`config.mk`:
```
export PLATFORM = asap7
export DESIGN_NAME = video_bus_master_pixel_writer_flat
export DESIGN_NICKNAME = d
export VERILOG_FILES = /design/src/rtl/video_bus_master_pkg.sv /design/src/rtl/video_bus_master_pixel_writer_if.sv /design/src/rtl/pixel_cmd_fifo.sv /design/src/rtl/video_bus_master_pixel_writer.sv /design/src/flat_wrapper.sv
export SDC_FILE = /design/constraint.sdc
export NUM_CORES = 1
export LEC_CHECK = 0
export ABC_AREA = 1
export BUFFER_PORTS_ARGS = -buffer_cell BUFx4_ASAP7_75t_R
export CORE_ASPECT_RATIO = 1.75
export CORE_MARGIN = 1
export CORE_UTILIZATION = 66
export CORNER = TC
export CTS_BUF_LIST = BUFx4_ASAP7_75t_R BUFx8_ASAP7_75t_R BUFx16f_ASAP7_75t_R
export DETAILED_ROUTE_END_ITERATION = 12
export PLACE_DENSITY = 0.87
export SLEW_MARGIN = 20
export SYNTH_ARGS = -nofsm -noshare
export SYNTH_HDL_FRONTEND = slang
export SYNTH_SLANG_ARGS = --single-unit
```
`constraint.sdc`:
```
# times in ps, capacitances in fF
create_clock -name clk -period 650 [get_ports clk]
set_clock_uncertainty 10 [all_clocks]
set_input_delay 130 -clock clk [delete_from_list [all_inputs] [get_ports clk]]
set_output_delay 130 -clock clk [all_outputs]
set_load 0.5 [all_outputs]
```
`src/rtl/video_bus_master_pkg.sv`:
```
// ============================================================================
// video_bus_master_pkg : shared FSM state type and command opcodes
// Rev 1.0
// ============================================================================
`default_nettype none

package video_bus_master_pkg;

    typedef enum logic [1:0] {
        IDLE     = 2'd0,
        LOAD     = 2'd1,
        ISSUE    = 2'd2,
        WAIT_ACK = 2'd3
    } vbm_state_e;

    localparam logic OP_WRITE = 1'b0;
    localparam logic OP_READ  = 1'b1;

endpackage

`default_nettype wire

```
`src/rtl/video_bus_master_pixel_writer_if.sv`:
```
// ============================================================================
// video_bus_master_pixel_writer_if : command, bus-master and status signals
// Rev 1.0
// ============================================================================
`default_nettype none

interface video_bus_master_pixel_writer_if #(
    parameter int DATA_W = 8,
    parameter int ADDR_W = 30,
    parameter int X_W    = 9,
    parameter int Y_W    = 8
);
    logic                cmd_valid;
    logic                cmd_ready;
    logic                cmd_op;
    logic [X_W-1:0]      cmd_x;
    logic [Y_W-1:0]      cmd_y;
    logic [X_W-1:0]      cmd_len;
    logic [DATA_W-1:0]   cmd_color;
    logic [ADDR_W-1:0]   bm_address;
    logic [DATA_W/8-1:0] bm_byte_enable;
    logic                bm_read;
    logic                bm_write;
    logic [DATA_W-1:0]   bm_write_data;
    logic                bm_acknowledge;
    logic [DATA_W-1:0]   bm_read_data;
    logic                rd_valid;
    logic [DATA_W-1:0]   rd_data;
    logic                busy;
    logic                timeout_err;
    logic                err_clear;

    modport master (
        input  cmd_valid, cmd_op, cmd_x, cmd_y, cmd_len, cmd_color,
               bm_acknowledge, bm_read_data, err_clear,
        output cmd_ready, bm_address, bm_byte_enable, bm_read, bm_write,
               bm_write_data, rd_valid, rd_data, busy, timeout_err
    );

    modport slave (
        output cmd_valid, cmd_op, cmd_x, cmd_y, cmd_len, cmd_color,
               bm_acknowledge, bm_read_data, err_clear,
        input  cmd_ready, bm_address, bm_byte_enable, bm_read, bm_write,
               bm_write_data, rd_valid, rd_data, busy, timeout_err
    );

endinterface

`default_nettype wire

```
`src/rtl/pixel_cmd_fifo.sv`:
```
// ============================================================================
// pixel_cmd_fifo : synchronous command FIFO, power-of-two depth
// Rev 1.0
// ============================================================================
`default_nettype none

module pixel_cmd_fifo #(
    parameter int WIDTH = 8,
    parameter int DEPTH = 8
) (
    input  wire logic             clk,
    input  wire logic             reset,
    input  wire logic             push_i,
    input  wire logic [WIDTH-1:0] data_i,
    input  wire logic             pop_i,
    output logic      [WIDTH-1:0] data_o,
    output logic                  full_o,
    output logic                  empty_o
);
    localparam int AW = $clog2(DEPTH);

    logic [WIDTH-1:0] mem_q [DEPTH];
    logic [AW:0]      wr_ptr_q;
    logic [AW:0]      rd_ptr_q;

    always_ff @(posedge clk or posedge reset) begin
        if (reset) begin
            wr_ptr_q <= '0;
            rd_ptr_q <= '0;
        end else begin
            if (push_i) wr_ptr_q <= wr_ptr_q + (AW+1)'(1);
            if (pop_i)  rd_ptr_q <= rd_ptr_q + (AW+1)'(1);
        end
    end

    always_ff @(posedge clk) begin
        if (push_i) mem_q[wr_ptr_q[AW-1:0]] <= data_i;
    end

    // Extra pointer bit distinguishes full from empty when indices match
    assign empty_o = (wr_ptr_q == rd_ptr_q);
    assign full_o  = (wr_ptr_q[AW-1:0] == rd_ptr_q[AW-1:0]) && (wr_ptr_q[AW] != rd_ptr_q[AW]);
    assign data_o  = mem_q[rd_ptr_q[AW-1:0]];

endmodule

`default_nettype wire

```
`src/rtl/video_bus_master_pixel_writer.sv`:
```
// ============================================================================
// video_bus_master_pixel_writer : queued span writer / pixel reader bus master
// Optional readback of single pixels enabled by macro VBM_READBACK_EN. Rev 1.0
// ============================================================================
`default_nettype none

module video_bus_master_pixel_writer
    import video_bus_master_pkg::*;
#(
    parameter int                DATA_W      = 8,
    parameter int                ADDR_W      = 30,
    parameter int                X_W         = 9,
    parameter int                Y_W         = 8,
    parameter int                LINE_SHIFT  = 10,
    parameter logic [ADDR_W-1:0] BASE_ADDR   = '0,
    parameter int                FIFO_DEPTH  = 8,
    parameter int                ACK_TIMEOUT = 1023
) (
    input  wire logic                      clk,
    input  wire logic                      reset,
    video_bus_master_pixel_writer_if.master bus
);
    localparam int BYTES   = DATA_W / 8;
    localparam int ENTRY_W = 1 + X_W + Y_W + X_W + DATA_W;
    localparam int TMR_W   = $clog2(ACK_TIMEOUT + 1);

    vbm_state_e          state_q;
    logic                op_q;
    logic [X_W-1:0]      x_q;
    logic [Y_W-1:0]      y_q;
    logic [X_W-1:0]      rem_q;
    logic [DATA_W-1:0]   color_q;
    logic [TMR_W-1:0]    tmr_q;
    logic [ADDR_W-1:0]   bm_address_q;
    logic [DATA_W-1:0]   bm_write_data_q;
    logic                bm_read_q;
    logic                bm_write_q;
    logic                timeout_err_q;

    logic [ENTRY_W-1:0]  w_head;
    logic                w_full;
    logic                w_empty;
    logic                w_push;
    logic                w_pop;
    logic [ADDR_W-1:0]   w_addr;
    logic                w_head_op;
    logic [X_W-1:0]      w_head_len;

    assign w_push     = bus.cmd_valid && !w_full;
    assign w_pop      = (state_q == LOAD);
    assign w_head_op  = w_head[ENTRY_W-1];
    assign w_head_len = w_head[DATA_W +: X_W];

    pixel_cmd_fifo #(
        .WIDTH (ENTRY_W),
        .DEPTH (FIFO_DEPTH)
    ) u_fifo (
        .clk     (clk),
        .reset   (reset),
        .push_i  (w_push),
        .data_i  ({bus.cmd_op, bus.cmd_x, bus.cmd_y, bus.cmd_len, bus.cmd_color}),
        .pop_i   (w_pop),
        .data_o  (w_head),
        .full_o  (w_full),
        .empty_o (w_empty)
    );

    assign w_addr = BASE_ADDR + (ADDR_W'(y_q) << LINE_SHIFT) + ADDR_W'(x_q) * ADDR_W'(BYTES);

`ifdef VBM_READBACK_EN
    logic              rd_valid_q;
    logic [DATA_W-1:0] rd_data_q;
`endif

    always_ff @(posedge clk or posedge reset) begin
        if (reset) begin
            state_q         <= IDLE;
            op_q            <= OP_WRITE;
            x_q             <= '0;
            y_q             <= '0;
            rem_q           <= '0;
            color_q         <= '0;
            tmr_q           <= '0;
            bm_address_q    <= '0;
            bm_write_data_q <= '0;
            bm_read_q       <= 1'b0;
            bm_write_q      <= 1'b0;
            timeout_err_q   <= 1'b0;
`ifdef VBM_READBACK_EN
            rd_valid_q      <= 1'b0;
            rd_data_q       <= '0;
`endif
        end else begin
`ifdef VBM_READBACK_EN
            rd_valid_q <= 1'b0;
`endif
            // A timeout in the same cycle overrides this clear further down
            if (bus.err_clear) timeout_err_q <= 1'b0;
            case (state_q)
                IDLE: begin
                    if (!w_empty) state_q <= LOAD;
                end
                LOAD: begin
                    {op_q, x_q, y_q, rem_q, color_q} <= w_head;
                    if (w_head_op == OP_READ) begin
`ifdef VBM_READBACK_EN
                        rem_q   <= X_W'(1);
                        state_q <= ISSUE;
`else
                        state_q <= IDLE;
`endif
                    end else if (w_head_len == '0) begin
                        state_q <= IDLE;
                    end else begin
                        state_q <= ISSUE;
                    end
                end
                ISSUE: begin
                    bm_address_q    <= w_addr;
                    bm_write_data_q <= color_q;
                    bm_read_q       <= (op_q == OP_READ);
                    bm_write_q      <= (op_q == OP_WRITE);
                    tmr_q           <= '0;
                    state_q         <= WAIT_ACK;
                end
                WAIT_ACK: begin
                    if (bus.bm_acknowledge) begin
                        bm_read_q  <= 1'b0;
                        bm_write_q <= 1'b0;
`ifdef VBM_READBACK_EN
                        if (op_q == OP_READ) begin
                            rd_valid_q <= 1'b1;
                            rd_data_q  <= bus.bm_read_data;
                        end
`endif
                        if (rem_q == X_W'(1)) begin
                            state_q <= IDLE;
                        end else begin
                            rem_q   <= rem_q - X_W'(1);
                            x_q     <= x_q + X_W'(1);
                            state_q <= ISSUE;
                        end
                    end else if (tmr_q == TMR_W'(ACK_TIMEOUT - 1)) begin
                        bm_read_q     <= 1'b0;
                        bm_write_q    <= 1'b0;
                        timeout_err_q <= 1'b1;
                        state_q       <= IDLE;
                    end else begin
                        tmr_q <= tmr_q + TMR_W'(1);
                    end
                end
                default: state_q <= IDLE;
            endcase
        end
    end

    assign bus.cmd_ready      = !w_full;
    assign bus.bm_address     = bm_address_q;
    assign bus.bm_write_data  = bm_write_data_q;
    assign bus.bm_read        = bm_read_q;
    assign bus.bm_write       = bm_write_q;
    assign bus.bm_byte_enable = (bm_read_q || bm_write_q) ? '1 : '0;
    assign bus.busy           = !w_empty || (state_q != IDLE);
    assign bus.timeout_err    = timeout_err_q;

`ifdef VBM_READBACK_EN
    assign bus.rd_valid = rd_valid_q;
    assign bus.rd_data  = rd_data_q;
`else
    logic w_unused_rd;
    assign w_unused_rd  = ^bus.bm_read_data;
    assign bus.rd_valid = 1'b0;
    assign bus.rd_data  = '0;
`endif

endmodule

`default_nettype wire
```
`src/flat_wrapper.sv`:
```
// flat-port wrapper written by rule: the top's interface ports become plain ports
module video_bus_master_pixel_writer_flat import video_bus_master_pkg::*;
#(
    parameter int                DATA_W      = 8,
    parameter int                ADDR_W      = 30,
    parameter int                X_W         = 9,
    parameter int                Y_W         = 8,
    parameter int                LINE_SHIFT  = 10,
    parameter logic [ADDR_W-1:0] BASE_ADDR   = '0,
    parameter int                FIFO_DEPTH  = 8,
    parameter int                ACK_TIMEOUT = 1023
)
  (clk, reset, bus_cmd_valid, bus_cmd_op, bus_cmd_x, bus_cmd_y, bus_cmd_len, bus_cmd_color, bus_bm_acknowledge, bus_bm_read_data, bus_err_clear, bus_cmd_ready, bus_bm_address, bus_bm_byte_enable, bus_bm_read, bus_bm_write, bus_bm_write_data, bus_rd_valid, bus_rd_data, bus_busy, bus_timeout_err);
  video_bus_master_pixel_writer_if #(.DATA_W(DATA_W), .ADDR_W(ADDR_W), .X_W(X_W), .Y_W(Y_W)) bus_i ();
  input  wire logic clk;
  input  wire logic reset;
  input wire logic [$bits(bus_i.cmd_valid)-1:0] bus_cmd_valid;
  input wire logic [$bits(bus_i.cmd_op)-1:0] bus_cmd_op;
  input wire logic [$bits(bus_i.cmd_x)-1:0] bus_cmd_x;
  input wire logic [$bits(bus_i.cmd_y)-1:0] bus_cmd_y;
  input wire logic [$bits(bus_i.cmd_len)-1:0] bus_cmd_len;
  input wire logic [$bits(bus_i.cmd_color)-1:0] bus_cmd_color;
  input wire logic [$bits(bus_i.bm_acknowledge)-1:0] bus_bm_acknowledge;
  input wire logic [$bits(bus_i.bm_read_data)-1:0] bus_bm_read_data;
  input wire logic [$bits(bus_i.err_clear)-1:0] bus_err_clear;
  output wire logic [$bits(bus_i.cmd_ready)-1:0] bus_cmd_ready;
  output wire logic [$bits(bus_i.bm_address)-1:0] bus_bm_address;
  output wire logic [$bits(bus_i.bm_byte_enable)-1:0] bus_bm_byte_enable;
  output wire logic [$bits(bus_i.bm_read)-1:0] bus_bm_read;
  output wire logic [$bits(bus_i.bm_write)-1:0] bus_bm_write;
  output wire logic [$bits(bus_i.bm_write_data)-1:0] bus_bm_write_data;
  output wire logic [$bits(bus_i.rd_valid)-1:0] bus_rd_valid;
  output wire logic [$bits(bus_i.rd_data)-1:0] bus_rd_data;
  output wire logic [$bits(bus_i.busy)-1:0] bus_busy;
  output wire logic [$bits(bus_i.timeout_err)-1:0] bus_timeout_err;
  assign bus_i.cmd_valid = bus_cmd_valid;
  assign bus_i.cmd_op = bus_cmd_op;
  assign bus_i.cmd_x = bus_cmd_x;
  assign bus_i.cmd_y = bus_cmd_y;
  assign bus_i.cmd_len = bus_cmd_len;
  assign bus_i.cmd_color = bus_cmd_color;
  assign bus_i.bm_acknowledge = bus_bm_acknowledge;
  assign bus_i.bm_read_data = bus_bm_read_data;
  assign bus_i.err_clear = bus_err_clear;
  assign bus_cmd_ready = bus_i.cmd_ready;
  assign bus_bm_address = bus_i.bm_address;
  assign bus_bm_byte_enable = bus_i.bm_byte_enable;
  assign bus_bm_read = bus_i.bm_read;
  assign bus_bm_write = bus_i.bm_write;
  assign bus_bm_write_data = bus_i.bm_write_data;
  assign bus_rd_valid = bus_i.rd_valid;
  assign bus_rd_data = bus_i.rd_data;
  assign bus_busy = bus_i.busy;
  assign bus_timeout_err = bus_i.timeout_err;
  video_bus_master_pixel_writer #(.DATA_W(DATA_W), .ADDR_W(ADDR_W), .X_W(X_W), .Y_W(Y_W), .LINE_SHIFT(LINE_SHIFT), .BASE_ADDR(BASE_ADDR), .FIFO_DEPTH(FIFO_DEPTH), .ACK_TIMEOUT(ACK_TIMEOUT)) u_core (.clk(clk), .reset(reset), .bus(bus_i));
endmodule
```
==> flow_metrics.py, run 1 <==
metrics = {
    "pwr": {
        "clockPowerShare_pct": 12.2,
        "power_per_cell_area_mw_per_mm2": 13340,
        "switching_share_pct": 39.55,
        "switching_power_uw": 1442,
        "p_int_uw": 2203,
        "leakage_uw": 0.2028,
        "seq_power_share_pct": 40.8,
        "peakVddDrop_uv": 4687,
        "combPwrFrac_pct": 47.1,
    },
    "critical_path": {
        "max_stage_delay_ps": 92,
        "cp_data_arrival_time_ps": 582,
        "endpoint_kind": "flop",
        "crit_start": "u_core.u_fifo.rd_ptr_q[0]",
        "path_cells": "BUFx3 > NOR2x1 > INVx2 > BUFx3 > OAI22x1 > OA21x2 > OR3x1",
        "cp_common_cell": "BUFx3",
        "cp.required_ps": 718,
        "cp-start-kind": "flop",
        "crit_path_top_delay_cell": "INVx2",
        "crit_type": "flop to flop",
        "r2r-start": "u_core.u_fifo.rd_ptr_q[0]",
        "crit_fanout": 55,
    },
    "routing": {
        "first_iter_violations": 415,
        "wl_um": 4973,
        "drt_first_pass_iters": 4,
        "vias": 16870,
        "ant_nets": 0,
        "wl_m3_um": 2738,
        "drt-vias-per-instance": 7.478,
        "wl_m4_um": 551,
        "post_drt_wl_per_cell_um": 2.204,
        "wl_m2_um": 1582,
        "drcViolationCount": 0,
    },
    "clock_network": {
        "htreeDepth": 1,
        "clock_latency_ps": 91,
        "cts_buffers": 18,
        "clk_pin_slew_ps": 22,
        "cts_sinks": 363,
        "cts_root_buf": "BUFx8",
        "hold_buffers": 0,
        "cts_tree": "built",
        "clock_path_buffers": 3,
        "postCtsResizedCells": 0,
        "cts_setup_buffers": 0,
    },
    "die": {
        "die_y_um": 28.17,
        "start_util_pct": 66.88,
        "rows": 96,
        "io_pins": 101,
        "die_area_um2": 477.7,
        "die_w_um": 16.96,
        "coreArea_um2": 386.3,
    },
    "sta": {
        "setup-tns-final_ps": 0,
        "rsz0062_at_grt": "no",
        "worst_slew_pin_slew_ps": 242.3,
        "hold_slack_ps": 41.07,
        "clock.fmax_mhz": 1948,
        "period_needed_ps": 513.4,
        "hold_viol": 0,
        "setup_violations": 0,
        "layout_setup_ws_ps": 136.6,
        "min_period_over_period_pct": 78.99,
        "final_max_slew_viol_count": 0,
        "relSlewSlack_pct": 24.30,
    },
    "yosys": {
        "synth-main-ff-cell": "DFFHQNx1",
        "ys_types": 39,
        "postSynthAreaPerCell_um2": 0.1303,
        "ys_warn_count": 1,
        "ys_seq_area_share_pct": 43.78,
        "synth_cells": 1983,
        "syn-cell-area_um2": 258.4,
        "async_flop_share_pct": 22.87,
        "ys_ff_latch": 363,
    },
    "placement": {
        "dp_cells": 2224,
        "place_ws_ps": 150.0,
        "place_congestion": 0.5703,
        "port-buffer-count": 70,
        "dp_hpwl_um": 3146,
    },
    "global_route": {
        "use_m4_pct": 1.717,
        "grt_pass1_wl_um": 7897,
        "grtUsageTotal_pct": 12.58,
        "grt_max_degree": 84,
        "grt_pass1_vias": 15787,
        "grt-busiest-layer": "M3",
        "grtUsagem2_pct": 27.47,
        "globalRoutem3Util_pct": 29.21,
        "grt.overflow.total": 0,
    },
    "hold_path": {
        "hold_start": "u_core.u_fifo.mem_q[0][3]",
        "hold_path.class": "flop to flop",
    },
    "cells_and_area": {
        "n_antenna_cell": 0,
        "drive_gt1_share_pct": 12.74,
        "layout_common_cells": "AO21x1, DFFHQNx1, NOR2x1",
        "layout_commonest_cell": "AO21x1",
        "area_delta_synth_final_pct": 5.739,
        "nNetsFinal": 2100,
        "finalNonFillerCells": 2256,
    },
    "run": {
        "maxCapViolations": 0,
    },
    "status": {
        "status": "completed",
    },
}
## cell usage after synthesis (3+ instances only)
cell | n | area share (%)
NOR2x1 | 249 | 8.4
OAI22x1 | 33 | 1.9
AO221x1 | 3 | 0.17
BUFx6f | 12 | 0.68
BUFx2 | 117 | 3.3
OA21x2 | 73 | 2.9
INVx1 | 171 | 2.9
DFFASRHQNx1 | 83 | 12
NAND3x1 | 9 | 0.56
AOI21x1 | 91 | 4.1
AND2x2 | 14 | 0.47
DFFHQNx1 | 280 | 32
BUFx3 | 22 | 0.74
AND3x1 | 11 | 0.37
AND4x1 | 3 | 0.12
AO21x1 | 319 | 11
OR2x2 | 18 | 0.61
XOR2x2 | 9 | 0.56
XNOR2x2 | 5 | 0.31
OAI21x1 | 128 | 5.8
NAND2x1 | 207 | 7.0
OR3x1 | 103 | 3.5
## power by group through the flow
stage / clock network (uW) / registers [uW] / logic, uW
after floorplan: 0 / 1470 / 1540
after global placement: 0 / 1500 / 1680
after detailed placement: 0 / 1510 / 1700
after CTS: 442 / 1490 / 1710
after global routing: 459 / 1500 / 1800
final: 443 / 1490 / 1720
## sequential cells by signal, indices dropped and copies added (netlist names), 4 cells and up
register                  cells
u_core.x_q                    9
u_core.u_fifo.rd_ptr_q        4
u_core.color_q                8
u_core.bus.bm_address        17
u_core.tmr_q                 10
u_core.u_fifo.wr_ptr_q        4
u_core.y_q                    8
u_core.u_fifo.mem_q         280
u_core.rem_q                  9
u_core.bus.bm_write_data      8
## layer usage
layer  vias up  share of wire (%)
M1        6498                  -
M2        9240                 32
M3        1056                 55
M4          76                 11
M5           0                2.0
M6           0                  0
M7           -                  0
## stage by stage
step           area [um^2]  util [%]  power, uW
5_1_grt              273.2     70.72       3759
6_report             273.2     70.72       3645
3_5_place_dp         266.0     68.86       3214
2_1_floorplan        262.9         -       3015
4_1_cts              273.2     70.72       3640
3_3_place_gp         266.0     68.86       3181
## cell type report
type / count / area, um^2
clock buffer: 25 / 6.707
clock inverter: 7 / 0.4811
fill: 1953 / 113.1
inverter: 174 / 7.771
multi-input combinational: 1291 / 125.0
sequential: 363 / 113.1
tap: 192 / 5.599
tie: 105 / 4.593
timing repair buffer: 99 / 9.914
## kinds of logic after synthesis
| logic type | after synthesis | share of synthesized area (%) |
|---|---|---|
| AOI/OAI and AO/OA | 656 | 26.05 |
| and+or+nand+nor | 619 | 21.34 |
| DFF | 363 | 43.78 |
| buffers and inverters | 327 | 7.799 |
| xor gates and xnor gates | 16 | 1.004 |
| other | 2 | 0.03386 |
## worst paths after layout
check	end	slack [ps]	depth (start not counted)
setup / recovery	u_core.color_q[0]	137	7
hold / removal	u_core.u_fifo.mem_q[0][3]	41	1
setup reg to reg	u_core.color_q[0]	137	7
hold reg to reg	u_core.u_fifo.mem_q[0][3]	41	1
max in group asynchronous	u_core.bus.bm_address[10]	493	3
min in group asynchronous	u_core.bus.bm_write_data[4]	69	3
## critical path, delay by kind of cell (launching register included)
family	cells	cell delay, ps
flip-flops	1	80
AND/OR/NAND/NOR	2	82
AO/OA/AOI/OAI	2	57
buffers and inverters	3	247
(Power assumes the default switching activity.)
==> inputs of run 2 (changes only) <==
--- a/config.mk
+++ b/config.mk
@@ -9,11 +9,11 @@
 export BUFFER_PORTS_ARGS = -buffer_cell BUFx4_ASAP7_75t_R
 export CORE_ASPECT_RATIO = 1.75
 export CORE_MARGIN = 1
-export CORE_UTILIZATION = 66
+export CORE_UTILIZATION = 62
 export CORNER = TC
 export CTS_BUF_LIST = BUFx4_ASAP7_75t_R BUFx8_ASAP7_75t_R BUFx16f_ASAP7_75t_R
 export DETAILED_ROUTE_END_ITERATION = 12
-export PLACE_DENSITY = 0.87
+export PLACE_DENSITY = 0.83
 export SLEW_MARGIN = 20
 export SYNTH_ARGS = -nofsm -noshare
 export SYNTH_HDL_FRONTEND = slang
==> constraint.sdc (replaced) <==
# times in ps, capacitances in fF
create_clock -name clk -period 530 [get_ports clk]
set_clock_uncertainty 10 [all_clocks]
set_input_delay 106 -clock clk [delete_from_list [all_inputs] [get_ports clk]]
set_output_delay 106 -clock clk [all_outputs]
set_load 0.5 [all_outputs]
==> flow_metrics.py, run 2 (synthesis results as in run 1) <==
metrics = {
    "status": {
        "status": "completed",
    },
    "sta": {
        "worst_slew_pin_slew_ps": 216.2,
        "rsz0062_at_grt": "no",
        "clock.fmax_mhz": 2143,
        "setup-tns-final_ps": 0,
        "min_period_over_period_pct": 88.06,
        "hold_viol": 0,
        "final_max_slew_viol_count": 0,
        "period_needed_ps": 466.7,
        "layout_setup_ws_ps": 63.29,
        "hold_slack_ps": 34.83,
        "setup_violations": 0,
        "relSlewSlack_pct": 32.42,
    },
    "critical_path": {
        "endpoint_kind": "flop",
        "cp-start-kind": "flop",
        "rr_worst_depth": 8,
        "cp.depth": 8,
        "path_delay_family": "simple AND/OR/NAND/NOR gates",
        "r2r_slack_ps": 63,
        "path_cells": "BUFx3 > XNOR2x1 > AND4x1 > NOR2x2 > NAND2x2 > INVx5 > AO21x1 > NAND2x1",
        "setup.worst_path.end": "u_core.u_fifo.mem_q[5][30]",
        "r2r-start": "u_core.u_fifo.rd_ptr_q[0]",
        "crit_path_top_delay_cell": "INVx5",
        "cp_data_arrival_time_ps": 528,
        "crit_buf_inv": 2,
        "crit_start": "u_core.u_fifo.rd_ptr_q[0]",
        "cp.required_ps": 591,
        "worstReg2RegEnd": "u_core.u_fifo.mem_q[5][30]",
        "max_stage_delay_ps": 77,
        "crit_type": "flop to flop",
        "crit_fanout": 70,
    },
    "die": {
        "die_area_um2": 505.6,
        "rows": 99,
        "io_pins": 101,
        "start_util_pct": 62.81,
        "die_w_um": 17.43,
        "die_y_um": 29.00,
        "coreArea_um2": 411.4,
    },
    "global_route": {
        "grt_pass1_wl_um": 7967,
        "grtUsageTotal_pct": 12.02,
        "grt_max_degree": 73,
        "grt.overflow.total": 0,
        "grt_pass1_vias": 15879,
    },
    "cells_and_area": {
        "layout_common_cells": "AO21x1, DFFHQNx1, NOR2x1",
        "nNetsFinal": 2111,
        "drive_gt1_share_pct": 13.16,
        "n_antenna_cell": 0,
        "layout_commonest_cell": "AO21x1",
        "area_delta_synth_final_pct": 6.241,
        "largest_reg_flops": 280,
    },
    "run": {
        "maxCapViolations": 0,
    },
    "clock_network": {
        "cts_buffers": 18,
        "postCtsResizedCells": 0,
        "hold_buffers": 0,
        "htreeDepth": 1,
        "cts_sinks": 363,
        "clk_pin_slew_ps": 19,
        "clock_latency_ps": 91,
        "cts_tree": "built",
        "clock_path_buffers": 3,
        "cts_setup_buffers": 0,
        "cts_root_buf": "BUFx8",
    },
    "routing": {
        "drt-vias-per-instance": 7.389,
        "first_iter_violations": 299,
        "post_drt_wl_per_cell_um": 2.212,
        "ant_nets": 0,
        "drt_first_pass_iters": 4,
        "drcViolationCount": 0,
        "vias": 16796,
        "wl_um": 5028,
    },
    "placement": {
        "port-buffer-count": 70,
        "place_ws_ps": 79.57,
        "dp_hpwl_um": 3225,
        "place_congestion": 0.5623,
    },
    "pwr": {
        "peakVddDrop_uv": 7090,
        "power_per_cell_area_mw_per_mm2": 16290,
        "leakage_uw": 0.2051,
    },
    "hold_path": {
        "hold_path.class": "input port to flop",
    },
}
[run 2: cell count changes in the layout (fill, tap and decap cells not counted), sizes merged]
| cell | delta |
|---|---|
| BUF | +10 |
| INV | +1 |
[run 2: area by class of cell]
type                            count  area [um^2]
Tie cell                          105        4.593
Inverter                          174        7.786
Fill cell                        2164        136.9
Tap cell                          198        5.774
Sequential cell                   363        113.1
Clock inverter                      8       0.5395
Clock buffer                       24        6.386
Timing Repair Buffer              110        11.28
Multi-Input combinational cell   1291        125.0
[run 2: worst register-to-register path, stage by stage, from the launching register on]
cell and delay (ps):
DFFASRHQNx1 72, BUFx3 40, XNOR2x1 31, AND4x1 44, NOR2x2 21, NAND2x2 66
INVx5 83, AO21x1 70, NAND2x1 13
[run 2: worst min-delay path by stage]
stage / from / to / slack (ps) / cells past startpoint
global route: bus_err_clear / u_core.bus.timeout_err / 30 / 3
detailed placement: u_core.u_fifo.mem_q[0][21] / u_core.u_fifo.mem_q[0][21] / 41 / 1
floorplan: u_core.u_fifo.mem_q[0][0] / u_core.u_fifo.mem_q[0][0] / 39 / 1
CTS: bus_err_clear / u_core.bus.timeout_err / 31 / 3
global placement: u_core.u_fifo.mem_q[0][1] / u_core.u_fifo.mem_q[0][1] / 41 / 1
finish: bus_err_clear / u_core.bus.timeout_err / 35 / 3
[run 2: where the power goes]
part	internal, uW	total (uW)	switching (uW)
Clock	258	530	272
Sequential	1510	1820	303
Combinational	928	2120	1200
Total	2700	4470	1770
[run 2: layer usage]
metal	vias to the layer above	wire (um)	GRT usage [%]
M3	956	2756	28.20
M2	9252	1664	25.96
M6	0	0	0
M4	68	530	1.951
M7	-	0	0
M5	0	77	1.578
M1	6520	-	-
[run 2: metrics by stage]
step	instances	util [%]	total power [uW]	cell area [um^2]
after floorplan	2086	-	3698	262.9
after global placement	2241	65.04	3925	267.6
after detailed placement	2241	65.04	3962	267.6
after CTS	2273	66.73	4473	274.5
after global routing	2273	66.73	4617	274.5
final	2273	66.73	4472	274.5
==> inputs of run 3 (changes only) <==
--- a/config.mk
+++ b/config.mk
@@ -5,15 +5,14 @@
 export SDC_FILE = /design/constraint.sdc
 export NUM_CORES = 1
 export LEC_CHECK = 0
-export ABC_AREA = 1
 export BUFFER_PORTS_ARGS = -buffer_cell BUFx4_ASAP7_75t_R
 export CORE_ASPECT_RATIO = 1.75
 export CORE_MARGIN = 1
-export CORE_UTILIZATION = 62
+export CORE_UTILIZATION = 61
 export CORNER = TC
 export CTS_BUF_LIST = BUFx4_ASAP7_75t_R BUFx8_ASAP7_75t_R BUFx16f_ASAP7_75t_R
 export DETAILED_ROUTE_END_ITERATION = 12
-export PLACE_DENSITY = 0.83
+export PLACE_DENSITY = 0.82
 export SLEW_MARGIN = 20
 export SYNTH_ARGS = -nofsm -noshare
 export SYNTH_HDL_FRONTEND = slang
==> flow_metrics.py, run 3 <==
metrics = {
    "critical_path": {
        "crit_type": "flop to flop",
        "cp-start-kind": "flop",
        "cp.required_ps": 598,
        "cp_data_arrival_time_ps": 573,
        "endpoint_kind": "flop",
        "crit_fanout": 169,
    },
    "pwr": {
        "switching_power_uw": 1577,
        "switching_share_pct": 34.99,
        "combPwrFrac_pct": 45.9,
        "power_per_cell_area_mw_per_mm2": 17170,
        "leakage_uw": 0.1971,
        "p_int_uw": 2930,
        "peakVddDrop_uv": 8053,
        "clockPowerShare_pct": 12.4,
        "seq_power_share_pct": 41.6,
    },
    "die": {
        "die_w_um": 17.29,
        "die_y_um": 28.76,
        "rows": 98,
        "io_pins": 101,
        "die_area_um2": 497.3,
        "coreArea_um2": 402.9,
        "start_util_pct": 61.96,
    },
    "routing": {
        "vias": 15572,
        "ant_nets": 0,
        "post_drt_wl_per_cell_um": 2.132,
        "drt_first_pass_iters": 4,
        "wl_um": 4560,
        "first_iter_violations": 296,
        "drt-vias-per-instance": 7.280,
        "drcViolationCount": 0,
    },
    "cells_and_area": {
        "n_fill_cell": 2010,
        "layout_common_cells": "NOR2x1, DFFHQNx1, INVx1",
        "ff_latch_area_um2": 113.1,
        "finalNonFillerCells": 2139,
        "n_antenna_cell": 0,
        "largest_reg_flops": 280,
        "nNetsFinal": 1979,
        "drive_gt1_share_pct": 24.65,
        "layout_commonest_cell": "NOR2x1",
        "multi_input_area_um2": 113.2,
        "area_delta_synth_final_pct": 5.163,
        "fin_area_um2": 262.5,
    },
    "placement": {
        "dp_cells": 2107,
        "dp_hpwl_um": 2853,
        "place_ws_ps": 85.79,
        "place_congestion": 0.5941,
        "dpl_cell_area_um2": 254.8,
        "port-buffer-count": 70,
    },
    "clock_network": {
        "cts_sinks": 363,
        "postCtsResizedCells": 0,
        "cts_setup_buffers": 0,
        "clock_path_buffers": 3,
        "htreeDepth": 1,
        "clk_pin_slew_ps": 20,
        "cts_tree": "built",
        "hold_buffers": 0,
        "cts_buffers": 18,
        "cts_root_buf": "BUFx8",
        "clock_latency_ps": 91,
    },
    "yosys": {
        "postSynthAreaPerCell_um2": 0.1336,
        "synth_top_cell_by_area": "DFFHQNx1",
        "synth.area.top_cells": "DFFHQNx1, DFFASRHQNx1, NOR2x1, AO21x1, NAND2x1",
        "yosysMostFrequentCell": "NOR2x1",
        "ys_ff_latch": 363,
        "synth-main-ff-cell": "DFFHQNx1",
        "ys_types": 43,
        "ys_warn_count": 1,
        "ys_seq_area_share_pct": 45.31,
        "async_flop_share_pct": 22.87,
        "syn-cell-area_um2": 249.6,
        "synth_top_area_share_pct": 32.71,
        "synth_commonest_cells": "NOR2x1, DFFHQNx1, INVx1",
        "synth_cells": 1869,
    },
    "sta": {
        "hold_viol": 0,
        "min_period_over_period_pct": 95.34,
        "setup_violations": 0,
        "worst_slew_pin_slew_ps": 369.7,
        "period_needed_ps": 505.3,
        "clock.fmax_mhz": 1979,
        "layout_setup_ws_ps": 24.69,
        "relSlewSlack_pct": -15.52,
        "rsz0062_at_grt": "no",
        "final_max_slew_viol_count": 62,
        "setup-tns-final_ps": 0,
    },
    "hold_path": {
        "hold_path.class": "input port to flop",
    },
    "global_route": {
        "grt_pass1_vias": 14504,
        "grtUsageTotal_pct": 10.98,
        "grt.overflow.total": 0,
        "grt_pass1_wl_um": 7231,
        "grt_max_degree": 170,
    },
    "run": {
        "maxCapViolations": 0,
    },
    "status": {
        "status": "finished with violations",
        "violations": "slew limit",
    },
}
[run 3: final cells by class]
type	count	share of cell area, %
clock buffers	24	2.599
well taps	196	2.177
inverters	178	2.977
repair buffers	96	3.921
flip-flops and latches	363	43.09
clock inverters	8	0.3610
multi-input cells	1169	43.13
tie cells	105	1.749
[run 3: kinds of logic after synthesis]
kind of cell / after synthesis / synth area share (%)
flops: 363 / 45.31
simple gates: 593 / 21.00
other cells: 2 / 0.03504
buf+inv: 335 / 9.298
compound gates: 564 / 23.57
xor+xnor: 12 / 0.7943
[run 3: worst paths after layout]
| kind | slack [ps] | to | startpoint | cells after the start |
|---|---|---|---|---|
| worst min register to register | 46 | u_core.bus.timeout_err | u_core.bus.timeout_err | 1 |
| min in group asynchronous | 52 | u_core.color_q[5] | reset | 2 |
| worst min-delay path | 20 | u_core.bus.timeout_err | bus_err_clear | 2 |
| max in group asynchronous | 338 | u_core.tmr_q[3] | reset | 3 |
| worst max-delay path | 25 | u_core.state_q[1] | u_core.u_fifo.rd_ptr_q[1] | 6 |
| worst max register to register | 25 | u_core.state_q[1] | u_core.u_fifo.rd_ptr_q[1] | 6 |
[run 3: per-layer routing]
| metal | vias to the layer above | share of wire [%] | GRT usage [%] | routed length (um) |
|---|---|---|---|---|
| M1 | 6149 | - | - | - |
| M2 | 8552 | 35 | 24.62 | 1591 |
| M3 | 810 | 53 | 24.73 | 2408 |
| M4 | 61 | 10 | 1.772 | 469 |
| M5 | 0 | 2.0 | 1.909 | 90 |
| M6 | 0 | 0 | 0 | 0 |
| M7 | - | 0 | 0 | 0 |
[run 3: worst max-delay path, stage by stage (launching register included)]
cell,delay [ps]
DFFASRHQNx1,76
BUFx10,43
AND2x2,86
OA211x2,44
OR4x1,42
OR5x1,52
AO221x1,31
[run 3: through the flow]
step	hold slack (ps)	utilization [%]	power, uW
5_1_grt	16.40	65.15	4647
3_3_place_gp	47.15	63.23	3919
3_5_place_dp	47.02	63.23	3953
4_1_cts	18.94	65.15	4497
6_report	19.98	65.15	4508
2_1_floorplan	44.75	-	3769
[run 3: power groups by stage]
| stage | clock network, uW | registers [uW] | logic, uW |
|---|---|---|---|
| after floorplan | 0 | 1850 | 1920 |
| after global placement | 0 | 1900 | 2020 |
| after detailed placement | 0 | 1910 | 2050 |
| after CTS | 563 | 1880 | 2050 |
| after global routing | 584 | 1900 | 2160 |
| final | 560 | 1880 | 2070 |
